[config.mk]
export PLATFORM = ihp-sg13g2
export DESIGN_NAME = serial_slice_adder
export DESIGN_NICKNAME = d
export VERILOG_FILES = /design/src/rtl/serial_slice_adder_pkg.sv /design/src/rtl/adder_slice.sv /design/src/rtl/serial_slice_adder.sv
export SDC_FILE = /design/constraint.sdc
export NUM_CORES = 1
export LEC_CHECK = 0
export ABC_AREA = 1
export BUFFER_PORTS_ARGS = -buffer_cell sg13g2_buf_4
export CORE_AREA = 20 20 161 164
export DETAILED_ROUTE_END_ITERATION = 16
export DIE_AREA = 0 0 181 184
export GPL_ROUTABILITY_DRIVEN = 0
export GPL_TIMING_DRIVEN = 0
export PLACE_DENSITY_LB_ADDON = 0.05
export SETUP_SLACK_MARGIN = 0.5
export SLEW_MARGIN = 20
export SYNTH_ARGS = -nofsm -noshare
export SYNTH_HDL_FRONTEND = slang
export SYNTH_HIERARCHICAL = 1
export SYNTH_SLANG_ARGS = --single-unit
[constraint.sdc]
create_clock -name clk -period 1.13 [get_ports clk]
set_input_delay 0.0565 -clock clk [delete_from_list [all_inputs] [get_ports clk]]
set_output_delay 0.0565 -clock clk [all_outputs]
set_load 0.1 [all_outputs]
[src/rtl/serial_slice_adder_pkg.sv]
// rtl/serial_slice_adder_pkg.sv - shared state encoding and slice-count helper for serial_slice_adder
package serial_slice_adder_pkg;

    typedef logic [1:0] state_t;

    localparam state_t IDLE = 2'd0;
    localparam state_t RUN  = 2'd1;
    localparam state_t DONE = 2'd2;

    // Returns the number of RUN cycles, or 0 when the width/slice pair is illegal.
    function automatic int num_slices(input int width, input int slice);
        if (slice < 1 || width < slice || (width % slice) != 0) begin
            return 0;
        end
        return width / slice;
    endfunction

endpackage

[src/rtl/adder_slice.sv]
// rtl/adder_slice.sv - combinational SLICE-bit ripple of full adders
module adder_slice #(
    parameter int SLICE = 4
) (
    input  logic [SLICE-1:0] a,
    input  logic [SLICE-1:0] b,
    input  logic             cin,
    output logic [SLICE-1:0] s,
    output logic             cout,
    output logic             cmsb
);

    logic c;

    // c is rewritten bit by bit so the ripple stays a plain chain without a feedback vector.
    always_comb begin
        c    = cin;
        cmsb = cin;
        s    = '0;
        for (int i = 0; i < SLICE; i++) begin
            if (i == SLICE - 1) begin
                cmsb = c;
            end
            s[i] = a[i] ^ b[i] ^ c;
            c    = (a[i] & b[i]) | (c & (a[i] ^ b[i]));
        end
        cout = c;
    end

endmodule

[src/rtl/serial_slice_adder.sv]
// rtl/serial_slice_adder.sv - slice-serial A+B+Cin adder with start/done handshake; SERIAL_SLICE_ADDER_SUB_EN adds the Sub port
module serial_slice_adder
    import serial_slice_adder_pkg::*;
#(
    parameter int WIDTH = 16,
    parameter int SLICE = 4
) (
    input  logic             clk,
    input  logic             rst,
    input  logic             start,
    input  logic [WIDTH-1:0] A,
    input  logic [WIDTH-1:0] B,
    input  logic             Cin,
`ifdef SERIAL_SLICE_ADDER_SUB_EN
    input  logic             Sub,
`endif
    output logic             ready,
    output logic             busy,
    output logic             done,
    output logic [WIDTH-1:0] Sum,
    output logic             Carry,
    output logic             Overflow
);

    localparam int N  = num_slices(WIDTH, SLICE);
    localparam int CW = (N > 1) ? $clog2(N) : 1;

    generate
        if (N == 0) begin : g_illegal_params
            $error("serial_slice_adder: WIDTH must be a positive multiple of SLICE");
        end
    endgenerate

    state_t           state;
    logic [CW-1:0]    cnt;
    logic [WIDTH-1:0] a_sh;
    logic [WIDTH-1:0] b_sh;
    logic [WIDTH-1:0] sum_q;
    logic             carry_q;
    logic             ovf_q;

    logic [WIDTH-1:0] b_in;
    logic             cin_in;

`ifdef SERIAL_SLICE_ADDER_SUB_EN
    // Two's-complement subtract: invert B and inject the +1 through the carry.
    assign b_in   = Sub ? ~B : B;
    assign cin_in = Sub | Cin;
`else
    assign b_in   = B;
    assign cin_in = Cin;
`endif

    logic [SLICE-1:0]       s_slice;
    logic                   c_out;
    logic                   c_msb;
    logic [WIDTH+SLICE-1:0] sum_cat;
    logic                   last;

    adder_slice #(
        .SLICE (SLICE)
    ) u_slice (
        .a    (a_sh[SLICE-1:0]),
        .b    (b_sh[SLICE-1:0]),
        .cin  (carry_q),
        .s    (s_slice),
        .cout (c_out),
        .cmsb (c_msb)
    );

    // Operands shift down and results shift in from the top, so after N
    // cycles slice k sits at Sum[k*SLICE +: SLICE] without any index muxing.
    assign sum_cat = {s_slice, sum_q};
    assign last    = (cnt == CW'(N - 1));

    always_ff @(posedge clk or posedge rst) begin
        if (rst) begin
            state   <= IDLE;
            cnt     <= '0;
            a_sh    <= '0;
            b_sh    <= '0;
            sum_q   <= '0;
            carry_q <= 1'b0;
            ovf_q   <= 1'b0;
        end else begin
            case (state)
                IDLE: begin
                    if (start) begin
                        a_sh    <= A;
                        b_sh    <= b_in;
                        carry_q <= cin_in;
                        cnt     <= '0;
                        state   <= RUN;
                    end
                end
                RUN: begin
                    a_sh    <= a_sh >> SLICE;
                    b_sh    <= b_sh >> SLICE;
                    sum_q   <= sum_cat[WIDTH+SLICE-1:SLICE];
                    carry_q <= c_out;
                    if (last) begin
                        ovf_q <= c_msb ^ c_out;
                        cnt   <= '0;
                        state <= DONE;
                    end else begin
                        cnt <= cnt + CW'(1);
                    end
                end
                DONE: begin
                    state <= IDLE;
                end
                default: begin
                    state <= IDLE;
                end
            endcase
        end
    end

    assign ready    = (state == IDLE);
    assign busy     = (state == RUN);
    assign done     = (state == DONE);
    assign Sum      = sum_q;
    assign Carry    = carry_q;
    assign Overflow = ovf_q;

endmodule

== Word level (Yosys, flattened, before mapping) ==
Cells that the tools add are included.

* Word-level logic and storage cells: 51
* Bits of input ports: 36
* Bits in registers: 54

* Mux-type cells: 12
* Reductions and logical operators: 5
* Bitwise gates (word level): 21
* Equality and inequality tests: 5
* $add $sub $neg: 1

{| class="wikitable"
|+ Operator list
! operator !! number
|-
| 16-bit case mux with 2 select lines || 2
|-
| 16-bit 2-to-1 mux || 2
|-
| 1-bit XOR || 9
|-
| 1-bit bitwise AND || 8
|-
| 2-bit 2-to-1 mux || 4
|-
| 2-bit case mux with 2 select lines || 2
|-
| 2-bit AND reduction || 3
|-
| 2-bit == test (second input constant) || 2
|-
| 1-bit OR || 4
|-
| 2-bit by 1-bit adder with 2-bit output (second input constant) || 1
|-
| 2-bit by 1-bit == test with 1-bit output (second input constant) || 1
|-
| 2-bit zero test || 1
|-
| 2-bit by 1-bit inequality test with 1-bit output (second input constant) || 1
|-
| 2-bit inequality test (second input constant) || 1
|-
| 1-bit case mux with 2 select lines || 1
|-
| 2-bit nonzero test || 1
|-
| 1-bit 2-to-1 mux || 1
|}

== Depth between registers and ports, before layout ==
* Word-level depth: 10
* Depth in mapped cells: 12

== By module ==
Netlist, hierarchy kept.

{| class="wikitable"
|+ Modules (own cells, without submodules)
! module !! times used !! cells each !! seq. area each (sq um) !! area each (sq um)
|-
| serial_slice_adder || 1 || 282 || 2645.4 || 4608.6
|-
| adder_slice || 1 || 24 || 0.0 || 235.9
|}

== Least setup slack after synthesis ==
OpenSTA, ideal clock, no wires.

* Kind: flip-flop to flip-flop
* Start: register carry_q, in the netlist Carry
* End: register carry_q, in the netlist Carry
* Stages on the path, launching flop included: 13
* Required time: 1010 ps
* Data arrival time: 1191 ps
* Path slack: -181 ps
* Buffers on the path: 0
* Setup time: 120 ps
* Period minus slack after synthesis: 1311 ps
* Cell sequence: dfrbpq_1 inv_2 o21ai_1 nand2_1 nand2_2 nand2_2 nand2_2 nand2_1 nand2_1 nand3_1 nand2_1 nand2_1 nand2_1

* Longest elaborated chain between the ends: 9

{| class="wikitable"
|+ RTL lines
! item !! line !! RTL
|-
| start, declared || serial_slice_adder.sv:39 || <nowiki>logic carry_q;</nowiki>
|-
| start signal, assigned || serial_slice_adder.sv:91 || <nowiki>carry_q <= cin_in;</nowiki>
|-
| start signal, assigned || serial_slice_adder.sv:100 || <nowiki>carry_q <= c_out;</nowiki>
|-
| 1-bit bitwise AND || adder_slice.sv:25 || <nowiki>c = (a[i] & b[i]) | (c & (a[i] ^ b[i]));</nowiki>
|-
| 1-bit OR || adder_slice.sv:25 ||
|-
| 1-bit bitwise AND || adder_slice.sv:25 ||
|-
| 1-bit OR || adder_slice.sv:25 ||
|-
| 1-bit bitwise AND || adder_slice.sv:25 ||
|-
| 1-bit OR || adder_slice.sv:25 ||
|-
| net c_msb || serial_slice_adder.sv:56 || <nowiki>logic c_msb;</nowiki>
|-
| 1-bit bitwise AND || adder_slice.sv:25 ||
|-
| 1-bit OR || adder_slice.sv:25 ||
|-
| net c_out || serial_slice_adder.sv:55 || <nowiki>logic c_out;</nowiki>
|-
| 1-bit case mux with 2 select lines || serial_slice_adder.sv:86 || <nowiki>case (state)</nowiki>
|}

The timed path passes the listed nets, and every way through them passes these cells.
A chain may end at the register's enable or synchronous reset.

== Worst setup path after layout ==
* Start: register state[1]
* End: register cnt[1]

* Longest elaborated chain between the ends: 3

{| class="wikitable"
|+ RTL lines
! item !! line !! RTL
|-
| start, declared || serial_slice_adder.sv:34 || <nowiki>state_t state;</nowiki>
|-
| start signal, assigned || serial_slice_adder.sv:78 || <nowiki>state <= IDLE;</nowiki>
|-
| start signal, assigned || serial_slice_adder.sv:93 || <nowiki>state <= RUN;</nowiki>
|-
| start signal, assigned || serial_slice_adder.sv:104 || <nowiki>state <= DONE;</nowiki>
|-
| 2-bit by 1-bit == test with 1-bit output / 2-bit zero test (equally long branches) || serial_slice_adder.sv:86 ||
|-
| 2-bit nonzero test (no line) / 2-bit inequality test (equally long branches) || n/a ||
|-
| 2-bit AND reduction (no line) || n/a ||
|-
| end signal, assigned || serial_slice_adder.sv:106 || <nowiki>cnt <= cnt + CW'(1);</nowiki>
|-
| end, declared || serial_slice_adder.sv:35 || <nowiki>logic [CW-1:0] cnt;</nowiki>
|}

Several ways; a longest one is shown, not always the timed one.

==> impl_metrics.json <==
{
  "timing.hold.worst.class": "in2reg",
  "tightestPinTransition_ps": 271,
  "area_growth_syn_to_layout_pct": 66.6,
  "post-dp-hpwl_um": 9090,
  "area_fraction_in_and_or_nand_and_nor_cells_after_synthesis_pct": 29.9,
  "run_status": "finished clean",
  "wl_per_cell_um": 27.3,
  "cts_tree": "done",
  "drc": 0,
  "synth.net_count": 342,
  "clk-insertion-delay-late_ps": 180,
  "detail_route.iter0.violations": 38,
  "start_kind": "flop",
  "timing.critical_path.arrival_ps": 1150,
  "worst-setup-path-type": "reg2reg",
  "design.final.nets": 478,
  "pin_count_of_the_biggest_net_entering_global_routing": 9,
  "cts_root_buffer": "sg13g2_buf_8",
  "critical_path_peak_fanout": 8,
  "fp.dieW_um": 181,
  "cts.clk_slew.worst_paths_ps": 40,
  "hold_viol": 0,
  "cts_sinks": 54,
  "report.power.total_uw": 12800,
  "core.rowCount": 37,
  "stdcell_area_mm2": 0.00807,
  "final_cells": 447,
  "total_of_warnings_raised_by_yosys": 4,
  "num_tap_cells": 0,
  "cts.htree.levels": 3,
  "power_density_mw_per_mm2": 1590,
  "leakagePower_uw": 0.804,
  "floorplan.die_area_mm2": 0.0333,
  "routed_wirelength_um": 12200,
  "timing.critical_path.to_type": "flop",
  "route.vias.total": 2254,
  "floorplan.die.height_um": 184,
  "peakVddDrop_v": 0.0222,
  "timing.final.setup_violations": 0,
  "grt_pass1_wl_um": 18200,
  "min_period_over_period_pct": 96.0,
  "placed_area_mm2": 0.00617,
  "clock_path_buffers": 2,
  "relSlewSlack_pct": 89.2,
  "combinational_family_with_the_most_area_after_synthesis": "simple AND/OR/NAND/NOR gates",
  "vias_in_the_first_global_route": 2476,
  "numPortBuffers": 56,
  "maxCapViolCount": 0,
  "critical_path_required_ps": 1190,
  "drv_fanout": 0,
  "gr-usage-all-layers_pct": 5.17,
  "timing.fmax_mhz": 922,
  "grt_overflow": 0,
  "final-seq-area_mm2": 0.00268,
  "floorplan.core_area_mm2": 0.0197,
  "post_synth_instance_area_mm2": 0.00484,
  "final.setup_skew_ps": 6.49,
  "postSynthRegisterBits": 54,
  "drt-vias-per-instance": 5.04,
  "dp_cells": 388,
  "fin_hold_ws_ps": 35.1,
  "post_synth_inst_count": 306,
  "cts_hold_buffers": 0,
  "num_antenna_cells": 0,
  "final-max-slew-violation-count": 0,
  "setup_ws_ps": 45.0,
  "yosys.area_share.xor_xnor_pct": 2.10,
  "detailedPlace.worstSlack_ps": -780,
  "cts_buffers": 9,
  "ant_nets": 0,
  "layout-drive-gt1-share_pct": 46.5,
  "fill_cell_total_of_the_finished_layout": 1219,
  "initial_core_util_pct": 24.6,
  "yosysSeqAreaShare_pct": 54.6,
  "muxShareOfSynthArea_pct": 5.99,
  "final_min_period_ps": 1090,
  "postSynthAreaPerCell_um2": 15.8,
  "synthesized_area_fraction_occupied_by_ao_oa_aoi_and_oai_cells_pct": 2.06,
  "detailedRoute.firstPassIterationCount": 4,
  "setup_repair_after_global_routing_missed_its_margin": "yes",
  "multi_input_comb_area_mm2": 0.00214,
  "grt_antenna_before_repair": 0,
  "design.portCount": 57,
  "post_synth_num_cell_types": 20
}
-- report_power, final --
group / total [uW] / internal [uW] / switching (uW)
registers: 4320 / 3900 / 418
logic: 7330 / 4000 / 3340
clock network: 1160 / 643 / 513
total: 12800 / 8540 / 4270
-- per-layer routing --
layer   GRT usage [%]  routed length [um]  up-vias
Metal1              -                   -     1291
Metal2           13.1                6800      948
Metal3           8.20                5340       15
Metal5              0                   0        -
Metal4              0                  52        0
-- repair_timing --
action / CTS / global route
endpoints found under the setup margin: 75 / 66
gates resized for setup: 115 / 38
pin swaps: 17 / 19
setup buffers: 37 / 6
cloned: 0 / 0
-- registers in the layout (all words and copies together), names as in the netlist --
| signal | count |
|---|---|
| Carry | 1 |
| Overflow | 1 |
| a_sh | 16 |
| b_sh | 16 |
| state | 2 |
| Sum | 16 |
| cnt | 2 |
-- per-stage QoR --
step	utilization (%)	setup TNS, ps
after floorplan	-	0
after detailed placement	31.4	-29020
final	41.0	0
after CTS	39.4	0
after global routing	41.0	-18.8
after global placement	30.4	0
-- cell usage after synthesis --
| master | number | area, um^2 |
|---|---|---|
| sg13g2_buf_8 | 3 | 70.8 |
| sg13g2_nand3_1 | 26 | 236 |
| sg13g2_inv_4 | 2 | 21.8 |
| sg13g2_o21ai_1 | 9 | 81.6 |
| sg13g2_nand2_2 | 4 | 43.5 |
| sg13g2_a21oi_1 | 2 | 18.1 |
| sg13g2_or2_1 | 1 | 9.07 |
| sg13g2_nor2_2 | 2 | 21.8 |
| sg13g2_inv_2 | 1 | 7.26 |
| sg13g2_xor2_1 | 5 | 72.6 |
| sg13g2_xnor2_1 | 2 | 29.0 |
| sg13g2_buf_1 | 5 | 36.3 |
| sg13g2_mux2_1 | 16 | 290 |
| sg13g2_nand2b_1 | 1 | 9.07 |
| sg13g2_nor2_1 | 6 | 43.5 |
| sg13g2_dfrbpq_1 | 54 | 2650 |
| sg13g2_inv_1 | 11 | 59.9 |
| sg13g2_nor2b_1 | 2 | 18.1 |
| sg13g2_buf_2 | 7 | 63.5 |
| sg13g2_nand2_1 | 147 | 1070 |
-- layout make-up --
class                      count  share of cell area, %
buffer                        15                   6.50
clock buffer                  14                   3.08
multi-input combinational    223                   26.6
timing repair buffer         125                   29.0
clock inverter                 2                  0.135
sequential                    54                   33.3
inverter                      14                   1.46
-- placed cells by master (no fill, tap or decap), drive strengths merged --
cell type	instances
buf	154
nand2	151
dfrbpq	54
nand3	26
mux2	16
inv	16
o21ai	9
nor2	8
xor2	5
xnor2	2
a21oi	2
nor2b	2
or2	1
nand2b	1
-- path summary, 6_finish.rpt --
path | slack, ps | from | depth (start not counted) | end
setup reg to reg | 40 | state[1] | 13 | cnt[1]
hold / removal | 40 | A[14] | 3 | a_sh[14]
hold reg to reg | 290 | b_sh[10] | 2 | b_sh[10]
min in group asynchronous | 350 | rst | 4 | b_sh[3]
setup / recovery | 40 | state[1] | 13 | cnt[1]
max in group asynchronous | 540 | rst | 5 | a_sh[6]
-- critical path, stage by stage, from the launching register on --
cell	delay, ps
sg13g2_dfrbpq_2	200
sg13g2_inv_4	40
sg13g2_buf_16	70
sg13g2_nand2_2	50
sg13g2_buf_8	80
sg13g2_buf_16	70
sg13g2_nand2_2	50
sg13g2_buf_8	90
sg13g2_inv_8	20
sg13g2_buf_8	70
sg13g2_buf_16	70
sg13g2_buf_16	80
sg13g2_nand2_2	30
sg13g2_nand2_1	50
-- kinds of logic (layout without fill, tap and decap cells) --
logic type	Yosys count	in the layout
DFF	54	54
xor gates and xnor gates	7	7
muxes	16	16
and+or+nand+nor	189	189
AOI/OAI and AO/OA	11	11
buffers and inverters	29	170
Note: power is estimated with default switching activity, not from simulation.
